## config.mk

```make
export PLATFORM = ihp-sg13g2
export DESIGN_NAME = vector_ls_strided
export DESIGN_NICKNAME = d
export VERILOG_FILES = /design/src/rtl/vector_ls_strided.sv
export SDC_FILE = /design/constraint.sdc
export NUM_CORES = 1
export LEC_CHECK = 0
export BUFFER_PORTS_ARGS = -buffer_cell sg13g2_buf_2
export CORE_AREA = 24 24 188 191
export CTS_CLUSTER_SIZE = 8
export DETAILED_ROUTE_END_ITERATION = 10
export DIE_AREA = 0 0 212 215
export GPL_TIMING_DRIVEN = 0
export SLEW_MARGIN = 30
export SYNTH_ARGS = -nofsm -noshare
export SYNTH_HDL_FRONTEND = slang
export SYNTH_SLANG_ARGS = --single-unit
```

## constraint.sdc

```tcl
create_clock -name clk -period 2 [get_ports clk]
set_input_delay 0.3 -clock clk [delete_from_list [all_inputs] [get_ports clk]]
set_output_delay 0.3 -clock clk [all_outputs]
set_load 0.02 [all_outputs]
```

## src/rtl/vector_ls_strided.sv

```systemverilog
// Strided vector load/store sequencer between the vector slices and one OCP-style master port.
// Keeps up to MAX_OUTSTANDING requests in flight; an error response stops issue and drains.
//
// state  | meaning
// IDLE   | waiting for new_op
// ACTIVE | issuing commands and collecting responses
// DRAIN  | error seen; no new commands, collecting the in-flight responses
module vector_ls_strided #(
   parameter int NUM_SLICES      = 1,
   parameter int NUM_ELEMS       = 8,
   parameter int ELEM_SIZE       = 16,
   parameter int SCALAR_SIZE     = 32,
   parameter int MAX_OUTSTANDING = 4,
   parameter int STRIDE_WIDTH    = 16,
   localparam int SPV = NUM_ELEMS * ELEM_SIZE / SCALAR_SIZE,
   localparam int CW  = $clog2(SPV * NUM_SLICES) + 1,
   localparam int SW  = (SPV > 1) ? $clog2(SPV) : 1
) (
   input  logic                           clk,
   input  logic                           reset,
   input  logic                           new_op,
   input  logic                           op_we,
   input  logic [31:0]                    op_base,
   input  logic signed [STRIDE_WIDTH-1:0] op_stride,
   input  logic [CW-1:0]                  op_count,
   output logic                           busy,
   output logic                           complete,
   output logic                           error,
   output logic [SW-1:0]                  sel_store_word,
   output logic [NUM_SLICES-1:0]          serial_output,
   input  logic [SCALAR_SIZE-1:0]         store_serial_in,
   output logic [SW-1:0]                  sel_word,
   output logic [NUM_SLICES-1:0]          load_en,
   output logic [SCALAR_SIZE-1:0]         load_out,
   output logic                           bus_mreset_n,
   output logic [2:0]                     bus_mcmd,
   output logic [31:0]                    bus_maddr,
   output logic [SCALAR_SIZE-1:0]         bus_mdata,
   output logic [SCALAR_SIZE/8-1:0]       bus_mbyteen,
   input  logic                           bus_scmdaccept,
   input  logic [1:0]                     bus_sresp,
   input  logic [SCALAR_SIZE-1:0]         bus_sdata,
   output logic                           bus_mrespaccept
);

   localparam int OW      = $clog2(MAX_OUTSTANDING + 1);
   localparam int SPV_LOG = $clog2(SPV);

   localparam logic [2:0] CMD_IDLE  = 3'd0;
   localparam logic [2:0] CMD_WR    = 3'd1;
   localparam logic [2:0] CMD_RD    = 3'd2;
   localparam logic [1:0] RESP_NULL = 2'd0;
   localparam logic [1:0] RESP_DVA  = 2'd1;

   typedef enum logic [1:0] {
      ST_IDLE   = 2'd0,
      ST_ACTIVE = 2'd1,
      ST_DRAIN  = 2'd2
   } state_t;

   state_t                         state_q, state_d;
   logic                           we_q, we_d;
   logic [31:0]                    addr_q, addr_d;
   logic signed [STRIDE_WIDTH-1:0] stride_q, stride_d;
   logic [CW-1:0]                  count_q, count_d;
   logic [CW-1:0]                  req_q, req_d;
   logic [CW-1:0]                  resp_q, resp_d;
   logic [OW-1:0]                  outst_q, outst_d;
   logic                           error_q, error_d;
   logic                           complete_q, complete_d;

   logic issue;
   logic cmd_acc;
   logic resp_take;
   logic resp_vld;
   logic resp_ok;
   logic resp_bad;

   always_comb begin
      issue     = (state_q == ST_ACTIVE) && (req_q != count_q) &&
                  (outst_q < OW'(MAX_OUTSTANDING));
      cmd_acc   = issue && bus_scmdaccept;
      resp_take = (state_q != ST_IDLE) && (outst_q != '0);
      resp_vld  = resp_take && (bus_sresp != RESP_NULL);
      resp_ok   = resp_vld && (bus_sresp == RESP_DVA);
      resp_bad  = resp_vld && bus_sresp[1];
   end

   always_comb begin
      state_d    = state_q;
      we_d       = we_q;
      addr_d     = addr_q;
      stride_d   = stride_q;
      count_d    = count_q;
      req_d      = req_q;
      resp_d     = resp_q;
      outst_d    = outst_q;
      error_d    = error_q;
      complete_d = 1'b0;

      if (cmd_acc) begin
         req_d  = req_q + CW'(1);
         addr_d = addr_q + 32'(stride_q);
      end
      if (resp_vld) begin
         resp_d = resp_q + CW'(1);
      end
      // a command accept and a response in the same cycle cancel out
      if (cmd_acc && !resp_vld) begin
         outst_d = outst_q + OW'(1);
      end else if (!cmd_acc && resp_vld) begin
         outst_d = outst_q - OW'(1);
      end
      if (resp_bad) begin
         error_d = 1'b1;
      end

      case (state_q)
         ST_IDLE: begin
            if (new_op) begin
               we_d     = op_we;
               addr_d   = op_base >> 2;
               stride_d = op_stride;
               count_d  = op_count;
               req_d    = '0;
               resp_d   = '0;
               outst_d  = '0;
               error_d  = 1'b0;
               if (op_count == '0) begin
                  complete_d = 1'b1;
               end else begin
                  state_d = ST_ACTIVE;
               end
            end
         end
         ST_ACTIVE: begin
            if (resp_bad) begin
               if (outst_d == '0) begin
                  state_d    = ST_IDLE;
                  complete_d = 1'b1;
               end else begin
                  state_d = ST_DRAIN;
               end
            end else if (resp_ok && (resp_d == count_q)) begin
               state_d    = ST_IDLE;
               complete_d = 1'b1;
            end
         end
         ST_DRAIN: begin
            if (outst_d == '0) begin
               state_d    = ST_IDLE;
               complete_d = 1'b1;
            end
         end
         default: begin
            state_d = ST_IDLE;
         end
      endcase
   end

   always_ff @(posedge clk or posedge reset) begin
      if (reset) begin
         state_q    <= ST_IDLE;
         we_q       <= 1'b0;
         addr_q     <= '0;
         stride_q   <= '0;
         count_q    <= '0;
         req_q      <= '0;
         resp_q     <= '0;
         outst_q    <= '0;
         error_q    <= 1'b0;
         complete_q <= 1'b0;
      end else begin
         state_q    <= state_d;
         we_q       <= we_d;
         addr_q     <= addr_d;
         stride_q   <= stride_d;
         count_q    <= count_d;
         req_q      <= req_d;
         resp_q     <= resp_d;
         outst_q    <= outst_d;
         error_q    <= error_d;
         complete_q <= complete_d;
      end
   end

   assign busy     = (state_q != ST_IDLE);
   assign complete = complete_q;
   assign error    = error_q;

   assign bus_mreset_n    = ~reset;
   assign bus_mcmd        = issue ? (we_q ? CMD_WR : CMD_RD) : CMD_IDLE;
   assign bus_maddr       = addr_q;
   assign bus_mdata       = store_serial_in;
   assign bus_mbyteen     = '1;
   assign bus_mrespaccept = resp_take;

   // scalar index splits into slice (upper bits) and word within the vector (lower bits)
   assign serial_output  = issue ? (NUM_SLICES'(1) << (req_q >> SPV_LOG)) : '0;
   assign sel_store_word = issue ? SW'(req_q & CW'(SPV - 1)) : '0;
   assign load_en        = (resp_ok && !we_q) ? (NUM_SLICES'(1) << (resp_q >> SPV_LOG)) : '0;
   assign sel_word       = (resp_ok && !we_q) ? SW'(resp_q & CW'(SPV - 1)) : '0;
   assign load_out       = bus_sdata;

endmodule

```

# Word level (Yosys, flattened, before mapping)
# Cells that the tools add are included.
[word_totals]
reg_bits = 65
latchBits = 0
mem_bits_rw = 0
romBits = 0
inputBits = 122
out_inout_bits = 114
wordCells = 85
n_memories = 0
[op_classes]
addsub = 5
mul = 0
div_mod_pow = 0
n_lt_le_gt_ge = 1
n_eq_ne = 9
shift = 2
n_mux = 35
bitwise = 1
reduce_logical = 22
[ops]
columns = ["cell", "n"]
rows = [
  ["$mux 32", 3],
  ["$add 32x32->32", 1],
  ["$mux 3", 10],
  ["$mux 2", 10],
  ["$logic_and 1x1->1", 11],
  ["$mux 1", 10],
  ["$add 3x1->3 const B", 3],
  ["$logic_not 3->1", 2],
  ["$ne 2x2->1 const B", 3],
  ["$pmux 2 s3", 1],
  ["$eq 2x1->1 const B", 2],
  ["$reduce_and 4->1", 1],
  ["$reduce_bool 2->1", 2],
  ["$eq 3x3->1", 1],
  ["$logic_not 1->1", 3],
  ["$lt 3x3->1 const B", 1],
  ["$ne 3x2->1 const B", 1],
  ["$ne 3x3->1", 1],
  ["$pmux 1 s3", 1],
  ["$reduce_bool 3->1", 1],
  ["$sub 3x1->3 const B", 1],
  ["$eq 2x2->1 const B", 1],
  ["$logic_not 2->1", 1],
  ["$reduce_and 2->1", 1],
  ["2 further kinds", 3],
]

# Logic depth before layout (Yosys ltp)
# Gate-level depths: netlist (run 1).
[logic_depth]
depth_word = 12
ltp_mapped = 11
ltp_nobuf = 8

# Worst setup path before layout (run 1)
# No wires, ideal clock.
[synth_timing]
path_kind = "input -> output"
startpoint = "input port reset"
endpoint = "output port bus_mreset_n"
t_arrival_ns = 1.280
required_time_ns = 1.700
setup_slack_ns = 0.420
path_stages = 1
path_buffers = 0
cell_sequence = "inv_1"
[synth_between]
elab_chain_cells = 1
[synth_lines]
columns = ["item", "line_no", "text"]
rows = [
  ["start, declared", "20", "input logic reset,"],
  ["$not 1->1", "191", "assign bus_mreset_n = ~reset;"],
  ["end, declared", "35", "output logic bus_mreset_n,"],
]
# No other way between the ends.

# Worst setup path in the final report (run 1)
[layout_timing]
startpoint = "register addr_q[10] (netlist: bus_maddr[10])"
endpoint = "register addr_q[30] (netlist: bus_maddr[30])"
[layout_between]
elab_chain_cells = 4
[layout_lines]
columns = ["item", "line_no", "text"]
rows = [
  ["start, declared", "63", "logic [31:0] addr_q, addr_d;"],
  ["start signal, assigned", "176", "addr_q <= addr_d;"],
  ["$add 32x32->32 *", "103", "addr_d = addr_q + 32'(stride_q);"],
  ["$mux 32 *", "101", "if (cmd_acc) begin"],
  ["$mux 32", "120", "if (new_op) begin"],
  ["$mux 32 *", "118", "case (state_q)"],
  ["via addr_d[30]", "63", ""],
]
# Mark *: on every way through the listed nets, which the timed path passes. The rest lies on a longest branch.
# A chain may end at the register's enable or synchronous reset.

==> impl_metrics.csv, run 1 <==
group,metric,value,unit
clocking,ctsLongestPathBuffers,2,
layout,sequential_cell_area,3190,µm²
layout,post_route_cells_drive_above_1_share,0.253,
clocking,clock-root-buffer,"sg13g2_buf_8",
layout,leading_cell_type_in_the_layout_fill_and_taps_excluded,"sg13g2_buf_2",
global_routing,grt_max_degree,17,
layout,final-instance-count-excl-fill,914,
global_routing,grt_pass1_vias,5403,
worst_setup_path,worst_setup_path_endpoint,"bus_maddr[30]",
pwr,leakage,985,nW
clocking,clock-sinks,65,
layout,antenna-diode-count,0,
layout,layout_common_cells,"177 x sg13g2_buf_2, 131 x sg13g2_buf_1, 64 x sg13g2_dfrbpq_1, 56 x sg13g2_nand2_1, 50 x sg13g2_nor2_1",
routing,drtIter0Drc,323,
sta,rsz_0062_raised_after_global_routing,"false",
sta,min_period_over_period,0.925,
min_path,holdCritPathClass,"in -> reg",
worst_setup_path,critical_path.reg2reg.endpoint,"bus_maddr[30]",
sta,timing.setup.tns,0,ps
worst_setup_path,slowest_stage,"sg13g2_nor3_1",
synth,postSynthAreaPerCell,13.8,µm²
global_routing,antenna_found_initial,0,
synth,synth_area,9240,µm²
pwr,worst_case_vdd_ir_drop,8.78,mV
pwr,cellPowerDensity,756,nW/µm²
layout,fillCellCount,1661,
synth,ys_warn_count,1,
sta,skew,4.29,ps
routing,detail-route-antenna-nets,0,
synth,synth_ff_type,"sg13g2_dfrbpq_1",
pwr,fin_total_pwr,9.05,mW
place,place.detailed.hpwl,23900,µm
synth,count_of_distinct_cell_types_in_the_synthesized_netlist,37,
outcome,violations,"max-fanout violations",
worst_setup_path,cell_breakdown_of_the_critical_path,"buf_2, xor2_1, nand3_1, nand4_1, nand3_1, buf_1, nor3_1, a21oi_1, a21oi_1, mux2_1",
sta,timing_hold_violations_final,0,
min_path,timing.hold.worst_path_depth,3,
routing,routed_wirelength,28700,µm
routing,route.detailed.drc,0,
worst_setup_path,cp_max_fo,7,
outcome,run_status,"complete, but fails checks",
clocking,clkLatencyLatePin,300,ps
clocking,cts_inserted_buffers,17,
worst_setup_path,crit_start,"bus_maddr[10]",
die,tap-cell-count,0,
worst_setup_path,worstSetupStartpointType,"register",
place,numPortBuffers,164,
worst_setup_path,crit_arrival,2030,ps
routing,drt_pass_1_iters,5,
synth,synth.yosys.seq_area_share,0.345,
flow_run,cap_violations,0,
clocking,worst_setup_hold_path_clk_slew,30,ps
die,floorplan.core_area,26600,µm²
die,die_area,45600,µm²
layout,fin_area,12000,µm²
synth,synthCells,669,
worst_setup_path,worstPathRequired,2180,ps
worst_setup_path,setup.worst_path.class,"reg -> reg",
clocking,cts-htree-levels,4,
sta,max-slew-margin-rel,0.834,
sta,maxSlewViolCount,0,
global_routing,first_pass_grt_wire_length,41300,µm
die,io_pins,236,
worst_setup_path,critical_path.reg2reg.startpoint,"bus_maddr[10]",
clocking,tritoncts,"done",
routing,routed-via-count,5360,
layout,multi_input_area,4890,µm²
place,post-place-cells,875,
sta,min_period,1850,ps
global_routing,grt.overflow.total,0,
layout,layout.nets,1023,
place,place_congestion,0.624,
die,floorplan.initialDensity,0.347,
routing,avgRoutedWirePerCell,31.4,µm
layout,flow.area_growth_from_synthesis,29.5,%
routing,route.detailed.vias_per_inst,5.86,
worst_setup_path,endpoint_kind,"register",
worst_setup_path,timing.critical_path.slowest_cell_delay,230,ps
global_routing,grt_usage,0.0826,
sta,setup-violations-final,0,
synth,synth.ff_latch_count,65,
die,rows,43,
die,die-width,212,µm
sta,fanout_violations,1,
sta,maxClockFrequency,541,MHz
worst_setup_path,worst-r2r-cell-count,10,
die,die_extent_in_y,215,µm
place,placed_instance_area,11000,µm²
sta,worst_slew_pin_slew,416,ps
worst_setup_path,register_to_register_setup_slack,150,ps
layout,postLayoutCoreUtil,0.450,
[synth_stat cells (15+ instances only)]
cell type         n  area, µm²
sg13g2_a22oi_1   20        217
sg13g2_a21oi_1   22        200
sg13g2_nand3b_1  17        216
sg13g2_o21ai_1   38        345
sg13g2_and2_1    30        272
sg13g2_nor3_1    21        191
sg13g2_dfrbpq_1  65       3180
sg13g2_nand3_1   39        354
sg13g2_xnor2_1   25        363
sg13g2_mux2_1    27        490
sg13g2_buf_1     95        689
sg13g2_nand2_1   56        406
sg13g2_nor2_1    51        370
sg13g2_nand4_1   15        163
sg13g2_inv_1     20        109
[power breakdown]
| group | total [mW] | internal (mW) | switching [mW] |
|---|---|---|---|
| Clock | 1.73 | 1.22 | 0.512 |
| Sequential | 2.89 | 2.55 | 0.341 |
| Combinational | 4.43 | 1.98 | 2.45 |
[stage by stage]
stage | setup slack, ps | hold slack, ps
floorplan | 289 | 313
global placement | -442 | 281
detailed placement | -69.2 | 291
CTS | 18.1 | 137
global route | 3.01 | 130
finish | 150 | 163
[area by class of cell]
cell class | instances | area share
clock inverter | 15 | 0.00682
clock buffer | 17 | 0.0626
inverter | 20 | 0.00910
sequential | 65 | 0.266
tie | 5 | 0.00303
timing repair buffer | 211 | 0.155
multi-input combinational | 463 | 0.409
buffer | 118 | 0.0888
[worst min-delay path by stage]
| stage | start | endpoint | slack (ps) |
|---|---|---|---|
| finish | op_base[4] | bus_maddr[2] | 160 |
| CTS | op_base[4] | bus_maddr[2] | 140 |
| global placement | error | error | 280 |
| global route | op_base[2] | bus_maddr[0] | 130 |
| floorplan | stride_q[6] | stride_q[6] | 310 |
| detailed placement | error | error | 290 |
[sequential cells by signal (all words and copies together), names as in the netlist]
signal and flops:
bus_maddr 32, stride_q 16, count_q 3, outst_q 3, req_q 3, resp_q 3, state_q 2, complete 1
error 1, we_q 1
[repair_timing]
item                       CTS  global route
setup endpoints to repair    9            44
hold buffers                 0             0
setup buffers                1             7
pin swaps                    1             6
gates resized for setup      3            13
[worst max-delay path: cells and delay by family, from the launching register on]
family | cells | cell delay (ps)
XOR/XNOR | 1 | 150
AND/OR/NAND/NOR | 4 | 710
AO/OA/AOI/OAI | 2 | 250
flip-flops | 1 | 180
buffers and inverters | 2 | 260
multiplexers | 1 | 180
[routing by layer]
layer,up-vias,GRT usage,wire (µm)
Metal4,0,0.00137,1010
Metal5,-,0,0
Metal2,2456,0.207,14900
Metal1,2762,-,-
Metal3,142,0.131,12800
[cell families (layout without fill, tap and decap cells)]
group | count (synthesis) | after routing | share of synthesized area
mux | 28 | 28 | 0.0552
simple gates | 296 | 296 | 0.298
flops | 65 | 65 | 0.345
buf+inv | 139 | 381 | 0.128
compound gates | 101 | 101 | 0.114
other cells | 2 | 5 | 0.00157
xor+xnor | 38 | 38 | 0.0597
Note: power is estimated with default switching activity, not from simulation.
==> run 2: changes to the inputs <==
--- a/config.mk
+++ b/config.mk
@@ -11,6 +11,7 @@
 export DETAILED_ROUTE_END_ITERATION = 10
 export DIE_AREA = 0 0 212 215
 export GPL_TIMING_DRIVEN = 0
+export SETUP_SLACK_MARGIN = 0.05
 export SLEW_MARGIN = 30
 export SYNTH_ARGS = -nofsm -noshare
 export SYNTH_HDL_FRONTEND = slang
==> constraint.sdc (replaced) <==
create_clock -name clk -period 2 [get_ports clk]
set_input_delay 0.2 -clock clk [delete_from_list [all_inputs] [get_ports clk]]
set_output_delay 0.2 -clock clk [all_outputs]
set_load 0.02 [all_outputs]
==> impl_metrics.csv, run 2 (synthesis gave the netlist of run 1 again) <==
group,metric,value,unit
routing,metal3WireLength,12800,µm
worst_setup_path,cell_breakdown_of_the_critical_path,"buf_2, xor2_1, nand3_1, nand4_1, nand3_1, or3_1, buf_4, buf_4, nor4_1, a21oi_1, mux2_1",
sta,timing_hold_violations_final,0,
worst_setup_path,endpoint_kind,"register",
worst_setup_path,worstSetupStartpointType,"register",
routing,detail-route-antenna-nets,0,
sta,max-slew-margin-rel,0.835,
die,die_extent_in_y,215,µm
layout,postLayoutCoreUtil,0.451,
sta,rsz_0062_raised_after_global_routing,"false",
pwr,leakage,983,nW
routing,routed_wirelength,29000,µm
global_routing,grt_usage,0.0827,
die,rows,43,
routing,drt_pass_1_iters,5,
layout,layout_common_cells,"176 x sg13g2_buf_2, 134 x sg13g2_buf_1, 63 x sg13g2_dfrbpq_1, 56 x sg13g2_nand2_1, 50 x sg13g2_nor2_1",
global_routing,antenna_found_initial,0,
die,die-width,212,µm
routing,metal2_length,15000,µm
global_routing,first_pass_grt_wire_length,41400,µm
pwr,power_frac_seq,0.317,
worst_setup_path,cp_max_fo,8,
global_routing,grt_max_degree,17,
layout,post_route_cells_drive_above_1_share,0.255,
clocking,worst_setup_hold_path_clk_slew,30,ps
outcome,violations,"max-fanout violations",
routing,drtIter0Drc,373,
pwr,cellPowerDensity,760,nW/µm²
clocking,clock-root-buffer,"sg13g2_buf_8",
flow_run,cap_violations,0,
clocking,clkLatencyLatePin,300,ps
worst_setup_path,setup.worst_path.class,"reg -> reg",
die,tap-cell-count,0,
sta,maxClockFrequency,540,MHz
min_path,holdCritPathClass,"in -> reg",
layout,max_reg_flops,32,
clocking,ctsLongestPathBuffers,2,
place,place_congestion,0.624,
pwr,sw_frac_of_total,0.366,
die,die_area,45600,µm²
clocking,cts-htree-levels,4,
sta,setup-violations-final,0,
global_routing,grt_pass1_vias,5409,
layout,leading_cell_type_in_the_layout_fill_and_taps_excluded,"sg13g2_buf_2",
pwr,share_clk_of_total_power,0.190,
die,floorplan.core_area,26600,µm²
sta,fanout_violations,1,
layout,fillCellCount,1658,
sta,min_period,1850,ps
routing,routed-via-count,5481,
place,place.detailed.hpwl,23900,µm
sta,min_period_over_period,0.926,
routing,route.detailed.drc,0,
worst_setup_path,slowest_stage,"sg13g2_nand3_1",
pwr,comb_power_share,0.493,
sta,skew,5.14,ps
die,floorplan.initialDensity,0.347,
worst_setup_path,worstPathRequired,2180,ps
worst_setup_path,crit_arrival,2030,ps
sta,timing.setup.tns,0,ps
place,numPortBuffers,164,
sta,worst_slew_pin_slew,414,ps
outcome,run_status,"complete, but fails checks",
routing,route.detailed.vias_per_inst,5.97,
clocking,cts_inserted_buffers,17,
sta,fin_worst_hold_slack,62.8,ps
layout,layout.nets,1027,
clocking,tritoncts,"done",
pwr,worst_case_vdd_ir_drop,11.5,mV
routing,avgRoutedWirePerCell,31.6,µm
clocking,clock-sinks,65,
layout,antenna-diode-count,0,
pwr,switching_power,3.34,mW
sta,maxSlewViolCount,0,
die,io_pins,236,
pwr,p_int,5.78,mW
global_routing,grt.overflow.total,0,
routing,metal4_length,1130,µm
layout,flow.area_growth_from_synthesis,29.9,%
worst_setup_path,timing.critical_path.slowest_cell_delay,200,ps
-- run 2: layer usage --
| metal | vias to the layer above | global-route usage | part of all wire |
|---|---|---|---|
| Metal2 | 2535 | 0.207 | 0.52 |
| Metal1 | 2771 | - | - |
| Metal4 | 10 | 0.00137 | 0.039 |
| Metal5 | - | 0 | 0.0022 |
| Metal3 | 165 | 0.131 | 0.44 |
-- run 2: final timing paths --
check | depth (start not counted) | start | to | slack [ps]
worst max-delay path | 11 | bus_maddr[10] | bus_maddr[30] | 150
worst min-delay path | 3 | op_base[4] | bus_maddr[2] | 60
worst max register to register | 11 | bus_maddr[10] | bus_maddr[30] | 150
worst min register to register | 2 | error | error | 290
max in group asynchronous | 5 | reset | req_q[0] | 1060
min in group asynchronous | 3 | reset | stride_q[10] | 370
-- run 2: repair_timing --
item | in CTS | in global routing
resized for setup | 6 | 15
endpoints found under the setup margin | 17 | 44
hold buffers | 0 | 0
pin swaps | 2 | 8
setup buffers | 2 | 10
-- run 2: area by class of cell --
cell class / count / area, µm² / share of cell area
flip-flops and latches: 65 / 3190 / 0.265
plain buffers: 118 / 1060 / 0.0885
multi-input cells: 463 / 4890 / 0.407
clock buffers: 17 / 749 / 0.0624
inverters: 20 / 109 / 0.00907
repair buffers: 215 / 1890 / 0.158
clock inverters: 15 / 81.6 / 0.00680
tie cells: 5 / 36.3 / 0.00302
-- run 2: per-stage QoR --
| step | instance area, µm² | std cells | setup WS, ps | power [mW] |
|---|---|---|---|---|
| final | 12000 | 918 | 147 | 9.12 |
| after CTS | 11900 | 909 | 57.8 | 8.99 |
| after global routing | 12000 | 918 | 33.8 | 9.68 |
| after floorplan | 9260 | 672 | 389 | 5.89 |
| after global placement | 10800 | 836 | -242 | 6.99 |
| after detailed placement | 11000 | 875 | -69.2 | 7.18 |
-- run 2: power groups by stage --
| stage | clock network (mW) | logic, mW | registers [mW] |
|---|---|---|---|
| 6_report | 1.73 | 4.50 | 2.89 |
| 3_3_place_gp | 0 | 4.09 | 2.89 |
| 3_5_place_dp | 0 | 4.28 | 2.90 |
| 4_1_cts | 1.75 | 4.34 | 2.89 |
| 2_1_floorplan | 0 | 2.91 | 2.97 |
| 5_1_grt | 1.82 | 4.91 | 2.96 |
-- run 2: worst max-delay path: cells and delay by family, from the launching register on --
kind	cells	cell delay, ps
AO/OA/AOI/OAI	1	80
XOR/XNOR	1	140
buffers and inverters	3	330
multiplexers	1	150
flip-flops	1	190
AND/OR/NAND/NOR	5	850
==> run 3: changes to the inputs <==
--- a/config.mk
+++ b/config.mk
@@ -11,7 +11,8 @@
 export DETAILED_ROUTE_END_ITERATION = 10
 export DIE_AREA = 0 0 212 215
 export GPL_TIMING_DRIVEN = 0
-export SETUP_SLACK_MARGIN = 0.05
+export PLACE_DENSITY = 0.61
+export SETUP_SLACK_MARGIN = 0.3
 export SLEW_MARGIN = 30
 export SYNTH_ARGS = -nofsm -noshare
 export SYNTH_HDL_FRONTEND = slang
==> constraint.sdc (replaced) <==
create_clock -name clk -period 2.4 [get_ports clk]
set_input_delay 0.24 -clock clk [delete_from_list [all_inputs] [get_ports clk]]
set_output_delay 0.24 -clock clk [all_outputs]
set_load 0.02 [all_outputs]
==> impl_metrics.csv, run 3 (synthesis gave the netlist of run 1 again) <==
group,metric,value,unit
worst_setup_path,setup.worst_path.class,"reg -> reg",
die,rows,43,
layout,max_reg_flops,32,
place,post-place-cells,875,
worst_setup_path,crit_start,"bus_maddr[11]",
die,tap-cell-count,0,
pwr,worst_case_vdd_ir_drop,9.06,mV
routing,routed-via-count,5330,
outcome,violations,"max-fanout violations",
die,die_area,45600,µm²
worst_setup_path,crit_arrival,2130,ps
die,die_extent_in_y,215,µm
place,numPortBuffers,164,
worst_setup_path,worstPathRequired,2570,ps
layout,post_route_cells_drive_above_1_share,0.242,
clocking,cts_inserted_buffers,17,
global_routing,grt_max_degree,17,
die,die-width,212,µm
clocking,ctsHoldBuffers,0,
sta,min_period_over_period,0.817,
layout,layout_common_cells,"171 x sg13g2_buf_2, 135 x sg13g2_buf_1, 65 x sg13g2_dfrbpq_1, 56 x sg13g2_nand2_1, 51 x sg13g2_nor2_1",
die,floorplan.core_area,26600,µm²
sta,rsz_0062_raised_after_global_routing,"false",
sta,maxClockFrequency,510,MHz
layout,leading_cell_type_in_the_layout_fill_and_taps_excluded,"sg13g2_buf_2",
routing,routed_wirelength,28500,µm
place,place_congestion,0.624,
sta,fanout_violations,1,
routing,drtIter0Drc,360,
global_routing,grt_usage,0.0821,
clocking,tritoncts,"done",
min_path,min_from,"op_base[4]",
global_routing,first_pass_grt_wire_length,41000,µm
min_path,holdCritPathClass,"in -> reg",
sta,max-slew-margin-rel,0.827,
sta,timing_hold_violations_final,0,
global_routing,grt.overflow.total,0,
routing,route.detailed.drc,0,
pwr,leakage,986,nW
pwr,cellPowerDensity,629,nW/µm²
clocking,cts-htree-levels,4,
clocking,clock-root-buffer,"sg13g2_buf_8",
worst_setup_path,cp_max_fo,8,
sta,min_period,1960,ps
layout,layout.nets,1021,
routing,drt_pass_1_iters,4,
clocking,clkLatencyLatePin,290,ps
global_routing,antenna_found_initial,0,
layout,flow.area_growth_from_synthesis,29.0,%
sta,timing.setup.tns,0,ps
routing,route.detailed.vias_per_inst,5.84,
worst_setup_path,endpoint_kind,"register",
worst_setup_path,critical_path.reg2reg.startpoint,"bus_maddr[11]",
clocking,clock-sinks,65,
place,place.detailed.hpwl,23700,µm
layout,antenna-diode-count,0,
sta,worst_slew_pin_slew,433,ps
clocking,ctsLongestPathBuffers,2,
layout,final-instance-count-excl-fill,912,
sta,setup-violations-final,0,
global_routing,grt_pass1_vias,5374,
routing,avgRoutedWirePerCell,31.2,µm
sta,skew,5.70,ps
worst_setup_path,register_to_register_setup_slack,440,ps
clocking,worst_setup_hold_path_clk_slew,30,ps
outcome,run_status,"complete, but fails checks",
die,io_pins,236,
worst_setup_path,worstSetupStartpointType,"register",
flow_run,cap_violations,0,
routing,detail-route-antenna-nets,0,
die,floorplan.initialDensity,0.347,
sta,maxSlewViolCount,0,
-- run 3: cell count changes in the layout (fill, tap and decap cells not counted), sizes merged --
cell / before / now
buf: 350 / 344
-- run 3: repair_timing --
item / CTS / global route
setup endpoints to repair: 0 / 16
setup buffers: 0 / 5
resized for setup: 0 / 4
-- run 3: layout make-up --
type | instances | area, µm²
Fill cell | 1672 | 14700
Multi-Input combinational cell | 463 | 4870
Sequential cell | 65 | 3180
Timing Repair Buffer | 208 | 1820
Buffer | 119 | 1070
Clock buffer | 17 | 749
Inverter | 20 | 109
Clock inverter | 15 | 81.6
Tie cell | 5 | 36.3
-- run 3: power by group --
part           internal (mW)  switching, mW
sequential              2.12          0.281
clock                   1.01          0.432
combinational           1.63           2.02
total                   4.77           2.73
-- run 3: metal layers --
metal / routed length (µm) / vias to the layer above / GRT usage
Metal1: - / 2749 / -
Metal2: 14500 / 2433 / 0.200
Metal3: 12800 / 146 / 0.132
Metal4: 1110 / 2 / 0.00420
Metal5: 19 / - / 0
-- run 3: worst max-delay path, stage by stage (launching register included) --
cell             delay (ps)
sg13g2_dfrbpq_1         180
sg13g2_buf_2            110
sg13g2_a22oi_1          110
sg13g2_o21ai_1          110
sg13g2_a221oi_1         140
sg13g2_buf_2            130
sg13g2_and3_1           120
sg13g2_buf_1            110
sg13g2_or3_1            110
sg13g2_buf_4             90
sg13g2_buf_1            190
sg13g2_mux2_1           230
sg13g2_or4_1            170
sg13g2_nand3_1           40
-- run 3: path summary, 6_finish.rpt --
check,to,cells past startpoint
max reg2reg,bus_maddr[26],13
min reg2reg,error,2
min,bus_maddr[2],3
min in group asynchronous,stride_q[5],3
max in group asynchronous,stride_q[7],5
max,bus_maddr[26],13
-- run 3: stage by stage --
stage | cell area, µm² | utilization | hold WS [ps] | total power [mW] | setup WS, ps
global placement | 10800 | 0.404 | 282 | 5.83 | 79.7
detailed placement | 11000 | 0.415 | 284 | 5.97 | 337
floorplan | 9260 | - | 313 | 4.91 | 749
finish | 11900 | 0.448 | 102 | 7.50 | 440
CTS | 11900 | 0.446 | 82.7 | 7.46 | 320
global route | 11900 | 0.448 | 81.7 | 8.00 | 302
